<file path="src/rtl/uart_pkg.sv">
// Shared constants for the memory-mapped UART: register offsets, STATUS bit
// positions, FSM encodings and the divisor floor.
`timescale 1ns/1ps
package uart_pkg;

  // Word offsets inside the 16-byte window (busAddress[3:2]).
  localparam logic [1:0] OFS_TXDATA  = 2'd0;
  localparam logic [1:0] OFS_RXDATA  = 2'd1;
  localparam logic [1:0] OFS_STATUS  = 2'd2;
  localparam logic [1:0] OFS_DIVISOR = 2'd3;

  // STATUS register bit positions.
  localparam int STAT_TX_FULL      = 0;
  localparam int STAT_TX_IDLE      = 1;
  localparam int STAT_RX_VALID     = 2;
  localparam int STAT_RX_OVERRUN   = 3;
  localparam int STAT_TX_OVERFLOW  = 4;
  localparam int STAT_RX_FRAME_ERR = 5;

  // Transmit FSM encoding.
  localparam logic [1:0] TX_IDLE  = 2'd0;
  localparam logic [1:0] TX_START = 2'd1;
  localparam logic [1:0] TX_DATA  = 2'd2;
  localparam logic [1:0] TX_STOP  = 2'd3;

  // Receive FSM encoding.
  localparam logic [1:0] RX_IDLE  = 2'd0;
  localparam logic [1:0] RX_START = 2'd1;
  localparam logic [1:0] RX_DATA  = 2'd2;
  localparam logic [1:0] RX_STOP  = 2'd3;

  // Smallest usable bit period; the receiver needs divisor/2 >= 1.
  localparam logic [15:0] MIN_DIVISOR = 16'd2;

  // Clamp the programmed divisor to the usable range.
  function automatic logic [15:0] effDivisor(input logic [15:0] raw);
    return (raw < MIN_DIVISOR) ? MIN_DIVISOR : raw;
  endfunction

endpackage

</file>
<file path="src/rtl/uart_fifo.sv">
// Synchronous show-ahead FIFO. rdata always presents the oldest entry; a push
// while full or a pop while empty is ignored. Fullness is judged on the
// current occupancy, so a same-cycle pop does not make room for a push.
`timescale 1ns/1ps
module uart_fifo #(
  parameter int WIDTH = 8,
  parameter int DEPTH = 8
) (
  input  logic             clk,
  input  logic             reset,
  input  logic             push,
  input  logic             pop,
  input  logic [WIDTH-1:0] wdata,
  output logic             full,
  output logic             empty,
  output logic [WIDTH-1:0] rdata
);

  localparam int AW = $clog2(DEPTH);

  // One extra pointer bit distinguishes full from empty when the indices match.
  logic [AW:0]      wrPtr;
  logic [AW:0]      rdPtr;
  logic [WIDTH-1:0] mem [DEPTH];

  logic doPush;
  logic doPop;

  assign empty  = (wrPtr == rdPtr);
  assign full   = (wrPtr[AW] != rdPtr[AW]) && (wrPtr[AW-1:0] == rdPtr[AW-1:0]);
  assign doPush = push && !full;
  assign doPop  = pop && !empty;
  assign rdata  = mem[rdPtr[AW-1:0]];

  // Pointer update; wraps naturally modulo DEPTH.
  always_ff @(posedge clk) begin
    if (!reset) begin
      wrPtr <= '0;
      rdPtr <= '0;
    end else begin
      if (doPush) wrPtr <= wrPtr + 1'b1;
      if (doPop)  rdPtr <= rdPtr + 1'b1;
    end
  end

  // Storage write.
  // NOTE: the array has no reset; pointers alone define validity, and leaving
  // it out lets the storage map onto plain RAM cells.
  always_ff @(posedge clk) begin
    if (doPush) mem[wrPtr[AW-1:0]] <= wdata;
  end

endmodule

</file>
<file path="src/rtl/bus_uart.sv">
// Memory-mapped 8N1 UART slave: register decode, TX FIFO + serializer,
// RX synchronizer + deserializer with a one-byte holding register and
// write-1-to-clear sticky status.
`timescale 1ns/1ps
module bus_uart
  import uart_pkg::*;
#(
  parameter logic [31:0] BASE_ADDR    = 32'h0000_F000,
  parameter logic [15:0] CLKS_PER_BIT = 16'd868,
  parameter int          TX_DEPTH     = 8
) (
  input  logic        clk,
  input  logic        reset,
  input  logic [31:0] busAddress,
  input  logic [31:0] busDataIn,
  input  logic        busWriteEnable,
  output logic [31:0] busDataOut,
  output logic        selected,
  output logic        txd,
  input  logic        rxd
);

  // ---------------------------------------------------------------- decode
  logic [1:0] offset;
  logic       writeStrobe;
  logic       txPush;
  logic       statusWrite;
  logic       divisorWrite;
  logic       unusedBits;

  assign selected     = (busAddress[31:4] == BASE_ADDR[31:4]);
  assign offset       = busAddress[3:2];
  assign writeStrobe  = selected && busWriteEnable;
  assign txPush       = writeStrobe && (offset == OFS_TXDATA);
  assign statusWrite  = writeStrobe && (offset == OFS_STATUS);
  assign divisorWrite = writeStrobe && (offset == OFS_DIVISOR);
  assign unusedBits   = ^{busAddress[1:0], busDataIn[31:16]};

  // ---------------------------------------------------------------- divisor
  logic [15:0] divisor;

  // Raw DIVISOR register; clamping happens where a frame latches it.
  always_ff @(posedge clk) begin
    if (!reset)            divisor <= CLKS_PER_BIT;
    else if (divisorWrite) divisor <= busDataIn[15:0];
  end

  // ---------------------------------------------------------------- TX FIFO
  logic       fifoFull;
  logic       fifoEmpty;
  logic [7:0] fifoRdata;
  logic       txPop;

  uart_fifo #(
    .WIDTH (8),
    .DEPTH (TX_DEPTH)
  ) txFifo (
    .clk   (clk),
    .reset (reset),
    .push  (txPush),
    .pop   (txPop),
    .wdata (busDataIn[7:0]),
    .full  (fifoFull),
    .empty (fifoEmpty),
    .rdata (fifoRdata)
  );

  // ---------------------------------------------------------------- TX FSM
  logic [1:0]  txState;
  logic [15:0] txCnt;
  logic [15:0] txDiv;
  logic [7:0]  txShift;
  logic [2:0]  txBit;
  logic        txLast;
  logic        txIdle;

  assign txLast = (txCnt == txDiv - 16'd1);
  // Pop from IDLE, or on the final STOP cycle so frames run back-to-back.
  assign txPop  = !fifoEmpty &&
                  ((txState == TX_IDLE) || ((txState == TX_STOP) && txLast));
  assign txIdle = fifoEmpty && (txState == TX_IDLE);

  // Serializer: txd is registered so every bit lasts exactly txDiv clocks.
  // NOTE: all state here uses non-blocking assignments so every register
  // samples pre-edge values, regardless of statement order.
  always_ff @(posedge clk) begin
    if (!reset) begin
      txState <= TX_IDLE;
      txCnt   <= '0;
      txDiv   <= MIN_DIVISOR;
      txShift <= '0;
      txBit   <= '0;
      txd     <= 1'b1;
    end else begin
      case (txState)
        TX_IDLE: begin
          if (txPop) begin
            txState <= TX_START;
            txShift <= fifoRdata;
            txDiv   <= effDivisor(divisor);
            txCnt   <= '0;
            txd     <= 1'b0;
          end
        end
        TX_START: begin
          if (txLast) begin
            txState <= TX_DATA;
            txCnt   <= '0;
            txBit   <= '0;
            txd     <= txShift[0];
            txShift <= txShift >> 1;
          end else begin
            txCnt <= txCnt + 16'd1;
          end
        end
        TX_DATA: begin
          if (txLast) begin
            txCnt <= '0;
            if (txBit == 3'd7) begin
              txState <= TX_STOP;
              txd     <= 1'b1;
            end else begin
              txBit   <= txBit + 3'd1;
              txd     <= txShift[0];
              txShift <= txShift >> 1;
            end
          end else begin
            txCnt <= txCnt + 16'd1;
          end
        end
        TX_STOP: begin
          if (txLast) begin
            txCnt <= '0;
            if (txPop) begin
              txState <= TX_START;
              txShift <= fifoRdata;
              txDiv   <= effDivisor(divisor);
              txd     <= 1'b0;
            end else begin
              txState <= TX_IDLE;
            end
          end else begin
            txCnt <= txCnt + 16'd1;
          end
        end
        default: txState <= TX_IDLE;
      endcase
    end
  end

  // ---------------------------------------------------------------- RX path
  logic        rxSync1;
  logic        rxSync2;
  logic        rxPrev;
  logic [1:0]  rxState;
  logic [15:0] rxCnt;
  logic [15:0] rxDiv;
  logic [7:0]  rxShift;
  logic [2:0]  rxBit;
  logic [7:0]  rxByte;
  logic        rxStopSample;
  logic        rxGoodStop;
  logic        rxBadStop;

  assign rxStopSample = (rxState == RX_STOP) && (rxCnt == rxDiv - 16'd1);
  assign rxGoodStop   = rxStopSample && rxSync2;
  assign rxBadStop    = rxStopSample && !rxSync2;

  // Synchronizer plus deserializer; samples land at mid-bit.
  always_ff @(posedge clk) begin
    if (!reset) begin
      rxSync1 <= 1'b1;
      rxSync2 <= 1'b1;
      rxPrev  <= 1'b1;
      rxState <= RX_IDLE;
      rxCnt   <= '0;
      rxDiv   <= MIN_DIVISOR;
      rxShift <= '0;
      rxBit   <= '0;
      rxByte  <= '0;
    end else begin
      rxSync1 <= rxd;
      rxSync2 <= rxSync1;
      rxPrev  <= rxSync2;
      case (rxState)
        RX_IDLE: begin
          if (rxPrev && !rxSync2) begin
            rxState <= RX_START;
            rxCnt   <= '0;
            rxDiv   <= effDivisor(divisor);
          end
        end
        RX_START: begin
          if (rxCnt == (rxDiv >> 1) - 16'd1) begin
            rxCnt   <= '0;
            rxBit   <= '0;
            // Still low at half a bit: genuine start; otherwise a glitch.
            rxState <= rxSync2 ? RX_IDLE : RX_DATA;
          end else begin
            rxCnt <= rxCnt + 16'd1;
          end
        end
        RX_DATA: begin
          if (rxCnt == rxDiv - 16'd1) begin
            rxCnt   <= '0;
            rxShift <= {rxSync2, rxShift[7:1]};
            if (rxBit == 3'd7) rxState <= RX_STOP;
            else               rxBit   <= rxBit + 3'd1;
          end else begin
            rxCnt <= rxCnt + 16'd1;
          end
        end
        RX_STOP: begin
          if (rxStopSample) begin
            rxCnt   <= '0;
            rxState <= RX_IDLE;
            if (rxGoodStop) rxByte <= rxShift;
          end else begin
            rxCnt <= rxCnt + 16'd1;
          end
        end
        default: rxState <= RX_IDLE;
      endcase
    end
  end

  // ---------------------------------------------------------------- status
  logic rxValid;
  logic rxOverrun;
  logic txOverflow;
  logic rxFrameErr;
  logic [5:0] clearMask;

  assign clearMask = statusWrite ? busDataIn[5:0] : 6'd0;

  // Sticky bits: a hardware set in the same cycle beats a write-1-to-clear.
  always_ff @(posedge clk) begin
    if (!reset) begin
      rxValid    <= 1'b0;
      rxOverrun  <= 1'b0;
      txOverflow <= 1'b0;
      rxFrameErr <= 1'b0;
    end else begin
      rxValid    <= rxGoodStop | (rxValid & ~clearMask[STAT_RX_VALID]);
      rxOverrun  <= (rxGoodStop & rxValid) |
                    (rxOverrun & ~clearMask[STAT_RX_OVERRUN]);
      txOverflow <= (txPush & fifoFull) |
                    (txOverflow & ~clearMask[STAT_TX_OVERFLOW]);
      rxFrameErr <= rxBadStop | (rxFrameErr & ~clearMask[STAT_RX_FRAME_ERR]);
    end
  end

  // ---------------------------------------------------------------- readback
  logic [5:0] statusWord;

  always_comb begin
    statusWord                    = '0;
    statusWord[STAT_TX_FULL]      = fifoFull;
    statusWord[STAT_TX_IDLE]      = txIdle;
    statusWord[STAT_RX_VALID]     = rxValid;
    statusWord[STAT_RX_OVERRUN]   = rxOverrun;
    statusWord[STAT_TX_OVERFLOW]  = txOverflow;
    statusWord[STAT_RX_FRAME_ERR] = rxFrameErr;
  end

  // Same-cycle read mux; no side effects.
  // NOTE: the default assignment up front keeps every path driven, so no
  // latch is inferred for offsets or an unselected bus.
  always_comb begin
    busDataOut = 32'd0;
    if (selected) begin
      case (offset)
        OFS_RXDATA:  busDataOut = {24'd0, rxByte};
        OFS_STATUS:  busDataOut = {26'd0, statusWord};
        OFS_DIVISOR: busDataOut = {16'd0, divisor};
        default:     busDataOut = 32'd0;
      endcase
    end
  end

endmodule

</file>
<file path="config.mk">
export PLATFORM = asap7
export DESIGN_NAME = bus_uart
export DESIGN_NICKNAME = d
export VERILOG_FILES = /design/src/rtl/uart_pkg.sv /design/src/rtl/uart_fifo.sv /design/src/rtl/bus_uart.sv
export SDC_FILE = /design/constraint.sdc
export NUM_CORES = 1
export LEC_CHECK = 0
export BUFFER_PORTS_ARGS = -buffer_cell BUFx3_ASAP7_75t_R
export CAP_MARGIN = 20
export CORE_ASPECT_RATIO = 1.5
export CORE_UTILIZATION = 60
export CORNER = BC
export CTS_BUF_LIST = BUFx4_ASAP7_75t_R
export CTS_CLUSTER_SIZE = 20
export DETAILED_ROUTE_END_ITERATION = 8
export GPL_ROUTABILITY_DRIVEN = 0
export PLACE_DENSITY = 0.82
export SYNTH_ARGS = -nofsm -noshare
export SYNTH_HDL_FRONTEND = slang
export SYNTH_SLANG_ARGS = --single-unit
</file>
<file path="constraint.sdc">
# times in ps, capacitances in fF
create_clock -name clk -period 680 [get_ports clk]
set_input_delay 102 -clock clk [delete_from_list [all_inputs] [get_ports clk]]
set_output_delay 102 -clock clk [all_outputs]
set_load 0.5 [all_outputs]
</file>
==> results of run 1 <==
## power groups by stage
stage / Sequential (uW) / Clock [uW] / Combinational, uW
6_report: 523 / 262 / 308
5_1_grt: 525 / 277 / 321
4_1_cts: 522 / 264 / 307
3_5_place_dp: 541 / 0 / 305
3_3_place_gp: 541 / 0 / 303
2_1_floorplan: 510 / 0 / 320
## cell families after synthesis
family,after synthesis
flip-flops,197
buffers and inverters,241
XOR/XNOR,71
AND/OR/NAND/NOR,512
AO/OA/AOI/OAI,311
other,1
adder cells (fa/ha/maj),2
## worst reg2reg max path, stage delays in order (launching register included)
cell                  delay, ps
DFFHQNx1_ASAP7_75t_R         75
AND4x2_ASAP7_75t_R           53
AND5x1_ASAP7_75t_R           37
XNOR2x2_ASAP7_75t_R          26
OR5x1_ASAP7_75t_R            25
OR5x1_ASAP7_75t_R            53
OR3x1_ASAP7_75t_R            66
OR3x1_ASAP7_75t_R            32
AOI21x1_ASAP7_75t_R           9
## cell type report
class | count | share of cell area
Inverter | 128 | 0.0322
Timing Repair Buffer | 68 | 0.0356
Tap cell | 150 | 0.0252
Clock inverter | 15 | 0.0168
Clock buffer | 17 | 0.00998
Sequential cell | 197 | 0.331
Multi-Input combinational cell | 896 | 0.546
Tie cell | 16 | 0.00403
## state kept, by name, indices dropped and copies added (netlist names), 2 cells and up, named ones only
name,flops
txFifo.mem,64
divisor,16
rxCnt,16
rxDiv,16
txCnt,16
txDiv,16
rxByte,8
rxShift,8
txShift,8
txFifo.rdPtr,4
txFifo.wrPtr,4
rxBit,3
txBit,3
rxState,2
txState,2
## metal layers
metal  share of wire  vias to the layer above  track usage
M1                 -                     4537            -
M2              0.38                     6170        0.235
M3              0.52                      526        0.227
M4             0.075                       65       0.0211
M5             0.026                        0       0.0281
M6                 0                        0            0
M7                 0                        -            0
## synth_stat cells, types with 9 or more instances
cell                  count  area, um2
XOR2x2_ASAP7_75t_R       24       3.85
OR3x1_ASAP7_75t_R        65       5.69
OR4x1_ASAP7_75t_R        14       1.43
AND3x1_ASAP7_75t_R       62       5.42
NOR2x1_ASAP7_75t_R       30       2.62
AND4x1_ASAP7_75t_R       30       3.06
AND5x1_ASAP7_75t_R        9       1.05
AO21x1_ASAP7_75t_R       56       4.90
OA211x2_ASAP7_75t_R     116       13.5
AO221x1_ASAP7_75t_R      15       2.19
OR2x2_ASAP7_75t_R        22       1.92
AND2x2_ASAP7_75t_R       49       4.29
BUFx3_ASAP7_75t_R         9      0.787
OA21x2_ASAP7_75t_R       66       6.74
OAI21x1_ASAP7_75t_R      18       2.10
NAND2x1_ASAP7_75t_R     196       17.1
AOI21x1_ASAP7_75t_R      10       1.17
INVx1_ASAP7_75t_R       128       5.60
NAND3x1_ASAP7_75t_R      12       1.92
BUFx2_ASAP7_75t_R        98       7.14
DFFHQNx1_ASAP7_75t_R    197       57.4
OR5x1_ASAP7_75t_R        15       1.75
XNOR2x2_ASAP7_75t_R      45       7.22
## path summary, 6_finish.rpt
| check | endpoint | cells past startpoint | slack, ps |
|---|---|---|---|
| min | rxSync2$_SDFF_PN1_ | 1 | 32 |
| max | busDataOut[1] | 7 | 286 |
| min reg2reg | rxSync2$_SDFF_PN1_ | 1 | 32 |
| max reg2reg | rxBit[1]$_SDFFE_PN0P_ | 8 | 291 |
## placed cells by master (no fill, tap or decap), types with 15 or more instances in the layout
master and instances:
AND4x1_ASAP7_75t_R 30, TIELOx1_ASAP7_75t_R 16, AND3x1_ASAP7_75t_R 62, XNOR2x2_ASAP7_75t_R 45
DFFHQNx1_ASAP7_75t_R 196, OA211x2_ASAP7_75t_R 116, INVx1_ASAP7_75t_R 128, XOR2x2_ASAP7_75t_R 24
BUFx4_ASAP7_75t_R 17, NOR2x1_ASAP7_75t_R 30, OAI21x1_ASAP7_75t_R 18, NAND2x1_ASAP7_75t_R 196
OA21x2_ASAP7_75t_R 66, BUFx3_ASAP7_75t_R 67, AND2x2_ASAP7_75t_R 49, AO21x1_ASAP7_75t_R 56
OR2x2_ASAP7_75t_R 22, OR5x1_ASAP7_75t_R 15, AO221x1_ASAP7_75t_R 15, OR3x1_ASAP7_75t_R 65
## through the flow
step | instances | total power, uW | hold WS [ps] | area (um2)
after floorplan | 1350 | 829 | 30.4 | 168
after global placement | 1454 | 843 | 31.3 | 169
after detailed placement | 1455 | 846 | 31.2 | 169
after CTS | 1487 | 1090 | 32.0 | 174
after global routing | 1487 | 1120 | 34.2 | 174
final | 1487 | 1090 | 31.9 | 174
==> impl_metrics.prom, run 1 <==
# TYPE chip_impl_metric gauge
chip_impl_metric{name="floorplan.die.height",unit="um"} 22.4
chip_impl_metric{name="synth.lib_cells_used.distinct",unit=""} 43
chip_impl_metric{name="hold_buffers",unit=""} 0
chip_impl_metric{name="fp.coreArea",unit="um2"} 274
chip_impl_metric{name="clkSlewWorstSetupHoldPaths",unit="ps"} 29
chip_impl_metric{name="finClkSkew",unit="ps"} 6.87
chip_impl_metric{name="boundaryPins",unit=""} 102
chip_impl_metric{name="remaining_global_route_overflow",unit=""} 0
chip_impl_info{name="end_kind",value="output port"} 1
chip_impl_metric{name="initialDrtViolationCount",unit=""} 302
chip_impl_metric{name="cts_repair_resize_count",unit=""} 0
chip_impl_metric{name="power.ir.vdd_worst",unit="mV"} 2.24
chip_impl_info{name="critical-path-slowest-cell",value="DFFHQNx1_ASAP7_75t_R"} 1
chip_impl_info{name="worstPathCellList",value="XNOR2x2 > AND4x1 > AND2x2 > AO21x1 > AO21x1 > AND2x2 > BUFx3"} 1
chip_impl_metric{name="wl",unit="mm"} 3.03
chip_impl_info{name="grt_setup_unrepaired",value="no"} 1
chip_impl_metric{name="cts_buffers",unit=""} 17
chip_impl_info{name="top_cell_family_by_delay_on_the_critical_path",value="simple AND/OR/NAND/NOR gates"} 1
chip_impl_info{name="path_class",value="reg2out"} 1
chip_impl_metric{name="power.share.sequential",unit=""} 0.478
chip_impl_metric{name="largest_net_degree_at_the_start_of_global_routing",unit=""} 83
chip_impl_info{name="synth_comb_area_leader",value="simple AND/OR/NAND/NOR gates"} 1
chip_impl_metric{name="power.density_cell_area",unit="nW/um2"} 6290
chip_impl_metric{name="hold_violations",unit=""} 0
chip_impl_metric{name="nets",unit=""} 1392
chip_impl_metric{name="synthCells",unit=""} 1335
chip_impl_metric{name="detailedPlacementHpwl",unit="mm"} 2.14
chip_impl_metric{name="layout_min_cycle_time",unit="ps"} 394
chip_impl_metric{name="post_route_setup_slack",unit="ps"} 286
chip_impl_metric{name="avgSynthCellArea",unit="um2"} 0.125
chip_impl_metric{name="power_frac_clock",unit=""} 0.240
chip_impl_metric{name="wl_m3",unit="mm"} 1.59
chip_impl_metric{name="dp_worst_setup_slack",unit="ps"} 271
chip_impl_metric{name="clkLatencyLatePin",unit="ps"} 63
chip_impl_metric{name="post-route-drc-count",unit=""} 0
chip_impl_metric{name="synthToLayoutAreaGrowth",unit="%"} 4.17
chip_impl_metric{name="grt_pass1_wl",unit="mm"} 4.93
chip_impl_metric{name="cts_max_level",unit=""} 4
chip_impl_metric{name="dr_total_vias",unit=""} 11300
chip_impl_metric{name="postRouteAntennaNets",unit=""} 0
chip_impl_metric{name="combPwrFrac",unit=""} 0.282
chip_impl_metric{name="count_of_clock_tree_sinks",unit=""} 197
chip_impl_metric{name="post_synth_instance_area",unit="um2"} 167
chip_impl_metric{name="post_synth_fa_ha_maj_area_fraction",unit=""} 0.00157
chip_impl_info{name="startpoint",value="txFifo.wrPtr[2]$_SDFFE_PN0P_"} 1
chip_impl_metric{name="fp.dieW",unit="um"} 15.6
chip_impl_metric{name="critical_path_buf_inv_count",unit=""} 1
chip_impl_info{name="hold_path.class",value="reg2reg"} 1
chip_impl_metric{name="synth-warning-count",unit=""} 1
chip_impl_metric{name="ff_latch_area",unit="um2"} 57.5
chip_impl_metric{name="worst_path_arrival_time",unit="ps"} 292
chip_impl_metric{name="first_global_vias",unit=""} 10500
chip_impl_metric{name="worst-path-max-fanout",unit=""} 9
chip_impl_metric{name="dr.pass1.iters",unit=""} 4
chip_impl_metric{name="period_share",unit=""} 0.579
chip_impl_metric{name="worst-endpoint-required",unit="ps"} 578
chip_impl_info{name="synth_ff_type",value="DFFHQNx1_ASAP7_75t_R"} 1
chip_impl_metric{name="final-max-slew-violation-count",unit=""} 0
chip_impl_metric{name="pin_slew_with_the_least_headroom_to_its_limit",unit="ps"} 225
chip_impl_metric{name="drt-wirelength-per-cell",unit="um"} 2.04
chip_impl_metric{name="floorplan.initialDensity",unit=""} 0.608
chip_impl_metric{name="internal_power",unit="uW"} 711
chip_impl_info{name="worst_hold_startpoint",value="rxSync1$_SDFF_PN1_"} 1
chip_impl_metric{name="synth_xor_area_frac",unit=""} 0.0684
chip_impl_info{name="cts_root_buf",value="BUFx4_ASAP7_75t_R"} 1
chip_impl_metric{name="post-cts-setup-buffer-count",unit=""} 0
chip_impl_metric{name="setup_violations",unit=""} 0
chip_impl_metric{name="num-fill-cells",unit=""} 1409
chip_impl_metric{name="drt-vias-per-instance",unit=""} 7.60
chip_impl_metric{name="netSwitchingPower",unit="uW"} 381
chip_impl_metric{name="placement.io_buffers",unit=""} 67
chip_impl_metric{name="postSynth.asyncResetShare",unit=""} 0
chip_impl_metric{name="basic_gate_share_of_the_synthesized_area_counting_and_or_nand_and_nor_cells",unit=""} 0.287
chip_impl_metric{name="max_cap_viol_count",unit=""} 0
chip_impl_metric{name="drive_above_1_share",unit=""} 0.331
chip_impl_info{name="run_status",value="completed"} 1
chip_impl_metric{name="total_negative_setup_slack",unit="ps"} 0
chip_impl_metric{name="fp-row-count",unit=""} 75
chip_impl_metric{name="diodes",unit=""} 0
chip_impl_metric{name="slew-limit-headroom",unit=""} 0.297
chip_impl_metric{name="clock_buffer_depth",unit=""} 2
chip_impl_info{name="worstSetupStartpointType",value="flip-flop"} 1
chip_impl_metric{name="maxClockFrequency",unit="MHz"} 2540
chip_impl_info{name="tritoncts_clock_tree",value="done"} 1
chip_impl_metric{name="critical_path.max_stage_delay",unit="ps"} 62
chip_impl_metric{name="m4_wirelength",unit="um"} 227
chip_impl_metric{name="wl_m2",unit="mm"} 1.14
chip_impl_metric{name="synth_seq_area_share",unit=""} 0.344
chip_impl_metric{name="post-route-util",unit=""} 0.633
chip_impl_metric{name="power.switching_fraction",unit=""} 0.349
chip_impl_metric{name="area_of_combinational_cells_with_multiple_inputs",unit="um2"} 94.8
chip_impl_metric{name="synth-compound-area-share",unit=""} 0.211
chip_impl_metric{name="synth.ff_latch_count",unit=""} 197
chip_impl_info{name="r2r-start",value="rxDiv[2]$_SDFFE_PN0P_"} 1
chip_impl_metric{name="design.die.area",unit="um2"} 350
chip_impl_metric{name="global_route.usage.total",unit=""} 0.106
chip_impl_metric{name="power.static_leakage",unit="uW"} 0.118
Power figures use the tool's default switching activity.
==> run 2: changes to the inputs <==
--- a/config.mk
+++ b/config.mk
@@ -8,13 +8,13 @@
 export BUFFER_PORTS_ARGS = -buffer_cell BUFx3_ASAP7_75t_R
 export CAP_MARGIN = 20
 export CORE_ASPECT_RATIO = 1.5
-export CORE_UTILIZATION = 60
+export CORE_UTILIZATION = 56
 export CORNER = BC
 export CTS_BUF_LIST = BUFx4_ASAP7_75t_R
 export CTS_CLUSTER_SIZE = 20
 export DETAILED_ROUTE_END_ITERATION = 8
 export GPL_ROUTABILITY_DRIVEN = 0
-export PLACE_DENSITY = 0.82
+export PLACE_DENSITY = 0.8
 export SYNTH_ARGS = -nofsm -noshare
 export SYNTH_HDL_FRONTEND = slang
 export SYNTH_SLANG_ARGS = --single-unit
==> constraint.sdc (replaced) <==
# times in ps, capacitances in fF
create_clock -name clk -period 360 [get_ports clk]
set_input_delay 54 -clock clk [delete_from_list [all_inputs] [get_ports clk]]
set_output_delay 54 -clock clk [all_outputs]
set_load 0.5 [all_outputs]
==> run 2 against run 1 <==
Core utilization fell by 3.7 points. Via count rose by 1.7%. Design area rose by 1.4%. Critical path depth did not move.
==> impl_metrics.prom, run 2 (synthesized netlist as in run 1, its figures left out) <==
# TYPE chip_impl_metric gauge
chip_impl_info{name="most-common-layout-cells",value="NAND2x1_ASAP7_75t_R, DFFHQNx1_ASAP7_75t_R, INVx1_ASAP7_75t_R"} 1
chip_impl_metric{name="num-fill-cells",unit=""} 1565
chip_impl_metric{name="critical_path.max_stage_delay",unit="ps"} 60
chip_impl_metric{name="wl_m2",unit="mm"} 1.14
chip_impl_metric{name="worst-path-stages",unit=""} 7
chip_impl_metric{name="design.die.area",unit="um2"} 372
chip_impl_metric{name="postRouteAntennaNets",unit=""} 0
chip_impl_metric{name="dr_total_vias",unit=""} 11500
chip_impl_info{name="hold_path.class",value="in2reg"} 1
chip_impl_info{name="critical-path-slowest-cell",value="DFFHQNx1_ASAP7_75t_R"} 1
chip_impl_info{name="top_cell_family_by_delay_on_the_critical_path",value="simple AND/OR/NAND/NOR gates"} 1
chip_impl_metric{name="clkSlewWorstSetupHoldPaths",unit="ps"} 24
chip_impl_metric{name="pin_slew_with_the_least_headroom_to_its_limit",unit="ps"} 125
chip_impl_metric{name="fp.dieW",unit="um"} 16.1
chip_impl_metric{name="grt_pass1_wl",unit="mm"} 5.01
chip_impl_metric{name="synthToLayoutAreaGrowth",unit="%"} 5.64
chip_impl_metric{name="final-max-slew-violation-count",unit=""} 0
chip_impl_info{name="cts_root_buf",value="BUFx4_ASAP7_75t_R"} 1
chip_impl_metric{name="total_negative_setup_slack",unit="ps"} 0
chip_impl_metric{name="floorplan.die.height",unit="um"} 23.1
chip_impl_metric{name="clock_buffer_depth",unit=""} 2
chip_impl_metric{name="first_global_vias",unit=""} 10600
chip_impl_metric{name="largest_reg_flops",unit=""} 64
chip_impl_metric{name="floorplan.initialDensity",unit=""} 0.564
chip_impl_metric{name="dp_worst_setup_slack",unit="ps"} 22.4
chip_impl_metric{name="max_cap_viol_count",unit=""} 0
chip_impl_metric{name="wl",unit="mm"} 3.13
chip_impl_info{name="maxUsedRoutingLayer",value="M5"} 1
chip_impl_metric{name="maxClockFrequency",unit="MHz"} 2950
chip_impl_metric{name="layout_min_cycle_time",unit="ps"} 339
chip_impl_metric{name="detailedPlacementHpwl",unit="mm"} 2.27
chip_impl_metric{name="diodes",unit=""} 0
chip_impl_metric{name="worst_path_arrival_time",unit="ps"} 285
chip_impl_metric{name="clkLatencyLatePin",unit="ps"} 61
chip_impl_metric{name="boundaryPins",unit=""} 102
chip_impl_metric{name="setup_violations",unit=""} 0
chip_impl_metric{name="min_path_cells",unit=""} 2
chip_impl_metric{name="hold_buffers",unit=""} 0
chip_impl_metric{name="slew-limit-headroom",unit=""} 0.609
chip_impl_metric{name="power.static_leakage",unit="uW"} 0.122
chip_impl_metric{name="critical_path_buf_inv_count",unit=""} 1
chip_impl_metric{name="remaining_global_route_overflow",unit=""} 0
chip_impl_info{name="worstSetupStartpointType",value="flip-flop"} 1
chip_impl_metric{name="power.ir.vdd_worst",unit="mV"} 4.69
chip_impl_metric{name="drive_above_1_share",unit=""} 0.346
chip_impl_metric{name="wl_m3",unit="mm"} 1.64
chip_impl_metric{name="post-cts-setup-buffer-count",unit=""} 0
chip_impl_info{name="worst_hold_startpoint",value="rxd"} 1
chip_impl_metric{name="initialDrtViolationCount",unit=""} 260
chip_impl_info{name="run_status",value="completed"} 1
chip_impl_info{name="tritoncts_clock_tree",value="done"} 1
chip_impl_metric{name="largest_net_degree_at_the_start_of_global_routing",unit=""} 62
chip_impl_metric{name="cts_repair_resize_count",unit=""} 0
chip_impl_metric{name="power.density_cell_area",unit="nW/um2"} 11800
chip_impl_metric{name="finClkSkew",unit="ps"} 5.28
chip_impl_metric{name="final_area",unit="um2"} 176
chip_impl_metric{name="hold_violations",unit=""} 0
chip_impl_metric{name="count_of_clock_tree_sinks",unit=""} 197
chip_impl_info{name="path_class",value="reg2out"} 1
chip_impl_metric{name="drt-wirelength-per-cell",unit="um"} 2.05
chip_impl_metric{name="worstRegToRegCells",unit=""} 9
chip_impl_metric{name="fp.coreArea",unit="um2"} 296
chip_impl_metric{name="global_route.usage.total",unit=""} 0.102
chip_impl_metric{name="worst-path-max-fanout",unit=""} 9
chip_impl_metric{name="post-route-drc-count",unit=""} 0
chip_impl_metric{name="worst-endpoint-required",unit="ps"} 306
chip_impl_info{name="startpoint",value="txFifo.wrPtr[2]$_SDFFE_PN0P_"} 1
chip_impl_metric{name="ff2ff_setup_slack",unit="ps"} 22
chip_impl_metric{name="nets",unit=""} 1424
chip_impl_info{name="r2r-start",value="rxDiv[4]$_SDFFE_PN0P_"} 1
chip_impl_metric{name="m4_wirelength",unit="um"} 272
chip_impl_info{name="end_kind",value="output port"} 1
chip_impl_metric{name="fp-row-count",unit=""} 78
chip_impl_metric{name="dr.pass1.iters",unit=""} 5
chip_impl_info{name="grt_setup_unrepaired",value="no"} 1
chip_impl_metric{name="cts_max_level",unit=""} 4
chip_impl_info{name="worstPathCellList",value="XNOR2x2 > AND4x1 > AND2x2 > AO21x1 > AO21x1 > AND2x2 > BUFx3"} 1
chip_impl_metric{name="period_share",unit=""} 0.940
chip_impl_metric{name="placement.cell_area",unit="um2"} 172
chip_impl_metric{name="drt-vias-per-instance",unit=""} 7.54
chip_impl_metric{name="post_route_setup_slack",unit="ps"} 21.4
chip_impl_metric{name="placement.io_buffers",unit=""} 67
chip_impl_metric{name="cts_buffers",unit=""} 17
==> run 2: cell types whose count changed in the layout (fill, tap and decap cells not counted), moves of 2 or more <==
cell / before / now
BUFx3_ASAP7_75t_R: 67 / 96
BUFx6f_ASAP7_75t_R: 0 / 4
INVx4_ASAP7_75t_R: 3 / 0
INVx5_ASAP7_75t_R: 0 / 5
INVx6_ASAP7_75t_R: 1 / 3
INVx8_ASAP7_75t_R: 2 / 0
==> run 2: layout make-up <==
class	instances	area, um2	area share
clock buffer	18	1.84	0.0104
sequential	197	57.5	0.326
inverter	128	5.60	0.0318
clock inverter	13	2.30	0.0131
multi-input combinational	896	94.8	0.538
timing repair buffer	100	8.98	0.0510
tie	16	0.700	0.00397
tap	156	4.55	0.0258
==> run 2: worst reg2reg max path, stage delays in order, from the launching register on <==
cell and delay, ps:
DFFHQNx1_ASAP7_75t_R 68, AND5x2_ASAP7_75t_R 37, BUFx3_ASAP7_75t_R 20, AND3x1_ASAP7_75t_R 26, XNOR2x2_ASAP7_75t_R 27, OR3x1_ASAP7_75t_R 22, OR4x1_ASAP7_75t_R 33, AO22x2_ASAP7_75t_R 40
OA211x2_ASAP7_75t_R 43, AO221x1_ASAP7_75t_R 22
==> run 2: per-layer routing <==
layer | global-route usage | vias up
M4 | 0.0245 | 76
M1 | - | 4600
M2 | 0.219 | 6216
M7 | 0 | -
M6 | 0 | 0
M5 | 0.0237 | 0
M3 | 0.223 | 598
==> run 2: path summary, 6_finish.rpt <==
kind,endpoint
max reg2reg,rxCnt[15]$_SDFFE_PN0P_
min,rxSync1$_SDFF_PN1_
max,busDataOut[1]
min reg2reg,rxSync2$_SDFF_PN1_
==> run 2: stage by stage <==
step | cells | total power [uW] | hold WS, ps | utilization
6_report | 1524 | 2080 | 5.92 | 0.596
5_1_grt | 1524 | 2130 | 0.0508 | 0.596
4_1_cts | 1524 | 2080 | 0.120 | 0.596
3_5_place_dp | 1493 | 1620 | 31.0 | 0.582
3_3_place_gp | 1493 | 1620 | 31.0 | 0.582
2_1_floorplan | 1350 | 1570 | 30.4 | -
==> run 2: power by group <==
part	switching (uW)	internal [uW]	total, uW
Clock	330	154	485
Combinational	322	317	639
Sequential	61.1	893	954
==> run 3: changes to the inputs <==
--- a/config.mk
+++ b/config.mk
@@ -15,6 +15,7 @@
 export DETAILED_ROUTE_END_ITERATION = 8
 export GPL_ROUTABILITY_DRIVEN = 0
 export PLACE_DENSITY = 0.8
+export RECOVER_POWER = 50
 export SYNTH_ARGS = -nofsm -noshare
 export SYNTH_HDL_FRONTEND = slang
 export SYNTH_SLANG_ARGS = --single-unit
==> run 3 against run 2 <==
Sequential power about the same. Clock power about the same. Count of clock-buffer cells in the layout unchanged. Critical path depth increased by 3. Clock skew decreased by 0.067 ps. Setup slack got worse by 2.0 ps. Non-clock buffer count unchanged. Highest routed layer unchanged. Power decreased by 0.13%. Global-route usage unchanged.
==> impl_metrics.prom, run 3 (synthesized netlist as in run 1, its figures left out) <==
# TYPE chip_impl_metric gauge
chip_impl_metric{name="worst-endpoint-required",unit="ps"} 408
chip_impl_info{name="worst_hold_startpoint",value="rxd"} 1
chip_impl_metric{name="cts_max_level",unit=""} 4
chip_impl_metric{name="postRouteAntennaNets",unit=""} 0
chip_impl_metric{name="hold_buffers",unit=""} 0
chip_impl_metric{name="final-max-slew-violation-count",unit=""} 0
chip_impl_metric{name="initialDrtViolationCount",unit=""} 268
chip_impl_metric{name="cts_buffers",unit=""} 17
chip_impl_info{name="startpoint",value="rxDiv[4]$_SDFFE_PN0P_"} 1
chip_impl_metric{name="maxClockFrequency",unit="MHz"} 2940
chip_impl_info{name="end_kind",value="flip-flop"} 1
chip_impl_metric{name="final_area",unit="um2"} 176
chip_impl_metric{name="first_global_vias",unit=""} 10600
chip_impl_metric{name="m4_wirelength",unit="um"} 261
chip_impl_metric{name="largest_reg_flops",unit=""} 64
chip_impl_metric{name="global_route.usage.total",unit=""} 0.102
chip_impl_info{name="cpMostUsedCell",value="OR3x1_ASAP7_75t_R"} 1
chip_impl_metric{name="clock_buffer_depth",unit=""} 2
chip_impl_metric{name="grt_pass1_wl",unit="mm"} 5.01
chip_impl_metric{name="power.share.sequential",unit=""} 0.460
chip_impl_metric{name="power.switching_fraction",unit=""} 0.343
chip_impl_metric{name="placement.cell_area",unit="um2"} 172
chip_impl_metric{name="worst-path-max-fanout",unit=""} 17
chip_impl_metric{name="hold_violations",unit=""} 0
chip_impl_metric{name="critical_path_buf_inv_count",unit=""} 2
chip_impl_info{name="worstSetupStartpointType",value="flip-flop"} 1
chip_impl_metric{name="drive_above_1_share",unit=""} 0.346
chip_impl_metric{name="power_frac_clock",unit=""} 0.233
chip_impl_metric{name="wl_m2",unit="mm"} 1.15
chip_impl_info{name="grt_setup_unrepaired",value="no"} 1
chip_impl_metric{name="num-fill-cells",unit=""} 1581
chip_impl_metric{name="power.density_cell_area",unit="nW/um2"} 11800
chip_impl_metric{name="cts_repair_resize_count",unit=""} 0
chip_impl_metric{name="dr_total_vias",unit=""} 11400
chip_impl_info{name="r2r-start",value="rxDiv[4]$_SDFFE_PN0P_"} 1
chip_impl_metric{name="detailedPlacementHpwl",unit="mm"} 2.27
chip_impl_info{name="run_status",value="completed"} 1
chip_impl_metric{name="layout_min_cycle_time",unit="ps"} 341
chip_impl_metric{name="fp-row-count",unit=""} 78
chip_impl_metric{name="combPwrFrac",unit=""} 0.307
chip_impl_metric{name="design.die.area",unit="um2"} 372
chip_impl_info{name="worstPathCellList",value="AND5x2 > AND4x1 > XNOR2x2 > OA21x2 > OR5x1 > BUFx2 > OR3x1 > BUFx3 > OR3x1 > AOI21x1"} 1
chip_impl_metric{name="synthToLayoutAreaGrowth",unit="%"} 5.41
chip_impl_metric{name="post-route-drc-count",unit=""} 0
chip_impl_metric{name="remaining_global_route_overflow",unit=""} 0
chip_impl_metric{name="critical_path.max_stage_delay",unit="ps"} 68
chip_impl_metric{name="finClkSkew",unit="ps"} 5.21
chip_impl_info{name="cts_root_buf",value="BUFx4_ASAP7_75t_R"} 1
chip_impl_metric{name="dr.pass1.iters",unit=""} 4
chip_impl_metric{name="fp.dieW",unit="um"} 16.1
chip_impl_metric{name="netSwitchingPower",unit="uW"} 711
chip_impl_metric{name="drt-vias-per-instance",unit=""} 7.50
chip_impl_metric{name="total_negative_setup_slack",unit="ps"} 0
chip_impl_metric{name="setup_violations",unit=""} 0
chip_impl_metric{name="count_of_clock_tree_sinks",unit=""} 197
chip_impl_metric{name="largest_net_degree_at_the_start_of_global_routing",unit=""} 62
chip_impl_metric{name="post-cts-setup-buffer-count",unit=""} 0
chip_impl_metric{name="max_cap_viol_count",unit=""} 0
chip_impl_metric{name="floorplan.initialDensity",unit=""} 0.564
chip_impl_metric{name="slew-limit-headroom",unit=""} 0.497
chip_impl_metric{name="worst_path_arrival_time",unit="ps"} 389
chip_impl_metric{name="dp_worst_setup_slack",unit="ps"} 22.4
chip_impl_info{name="most-common-layout-cells",value="NAND2x1_ASAP7_75t_R, DFFHQNx1_ASAP7_75t_R, INVx1_ASAP7_75t_R"} 1
chip_impl_metric{name="diodes",unit=""} 0
chip_impl_metric{name="internal_power",unit="uW"} 1360
chip_impl_info{name="hold_path.class",value="in2reg"} 1
chip_impl_info{name="critical-path-slowest-cell",value="DFFHQNx1_ASAP7_75t_R"} 1
chip_impl_metric{name="boundaryPins",unit=""} 102
chip_impl_metric{name="period_share",unit=""} 0.946
chip_impl_metric{name="fp.coreArea",unit="um2"} 296
chip_impl_metric{name="power.ir.vdd_worst",unit="mV"} 4.66
chip_impl_metric{name="wl",unit="mm"} 3.13
chip_impl_metric{name="drt-wirelength-per-cell",unit="um"} 2.05
chip_impl_info{name="top_cell_family_by_delay_on_the_critical_path",value="simple AND/OR/NAND/NOR gates"} 1
chip_impl_metric{name="clkLatencyLatePin",unit="ps"} 61
chip_impl_metric{name="clkSlewWorstSetupHoldPaths",unit="ps"} 24
chip_impl_info{name="tritoncts_clock_tree",value="done"} 1
chip_impl_metric{name="wl_m3",unit="mm"} 1.64
chip_impl_metric{name="power.static_leakage",unit="uW"} 0.121
chip_impl_info{name="path_class",value="reg2reg"} 1
chip_impl_metric{name="placement.io_buffers",unit=""} 67
chip_impl_metric{name="nets",unit=""} 1424
chip_impl_metric{name="pin_slew_with_the_least_headroom_to_its_limit",unit="ps"} 161
chip_impl_metric{name="ff2ff_setup_slack",unit="ps"} 19
chip_impl_metric{name="floorplan.die.height",unit="um"} 23.1
chip_impl_metric{name="post_route_setup_slack",unit="ps"} 19.5
==> run 3: cell types whose count changed in the layout (fill, tap and decap cells not counted) <==
cell                delta
BUFx2_ASAP7_75t_R     +23
BUFx3_ASAP7_75t_R     -22
BUFx6f_ASAP7_75t_R     -1
==> run 3: worst paths after layout <==
check	to	cells past startpoint
setup / recovery	rxBit[1]$_SDFFE_PN0P_	10
hold reg to reg	rxSync2$_SDFF_PN1_	1
setup reg to reg	rxBit[1]$_SDFFE_PN0P_	10
hold / removal	rxSync1$_SDFF_PN1_	2
==> run 3: worst reg2reg max path: cells and delay by family (launching register included) <==
kind,cells,stage delay (ps)
AOI/OAI and AO/OA,2,25
xor gates and xnor gates,1,29
buffers and inverters,2,50
DFF,1,68
and+or+nand+nor,5,157
==> run 3: routing by layer <==
layer  up-vias  global-route usage  share of wire
M1        4600                   -              -
M2        6221               0.219           0.37
M3         536               0.223           0.52
M6           0                   0              0
M5           0              0.0237          0.024
M7           -                   0              0
M4          72              0.0245          0.083
==> run 3: cell type report <==
class                           count  area, um2  area share
Sequential cell                   197       57.5       0.327
Tap cell                          156       4.55      0.0259
Inverter                          128       5.60      0.0318
Multi-Input combinational cell    896       94.8       0.539
Clock inverter                     13       2.30      0.0131
Tie cell                           16      0.700     0.00398
Clock buffer                       18       1.84      0.0104
Timing Repair Buffer              100       8.59      0.0488
==> run 3: power groups by stage <==
stage	Combinational [uW]	Sequential [uW]	Clock, uW
after CTS	637	954	485
after global routing	664	959	508
after detailed placement	635	989	0
final	638	954	483
after global placement	629	989	0
after floorplan	604	963	0
==> run 3: stage by stage <==
step	cells	power (uW)	hold slack [ps]	util
final	1524	2070	6.00	0.595
after global routing	1524	2130	0.0508	0.595
after CTS	1524	2080	0.120	0.596
after detailed placement	1493	1620	31.0	0.582
after global placement	1493	1620	31.0	0.582
after floorplan	1350	1570	30.4	-
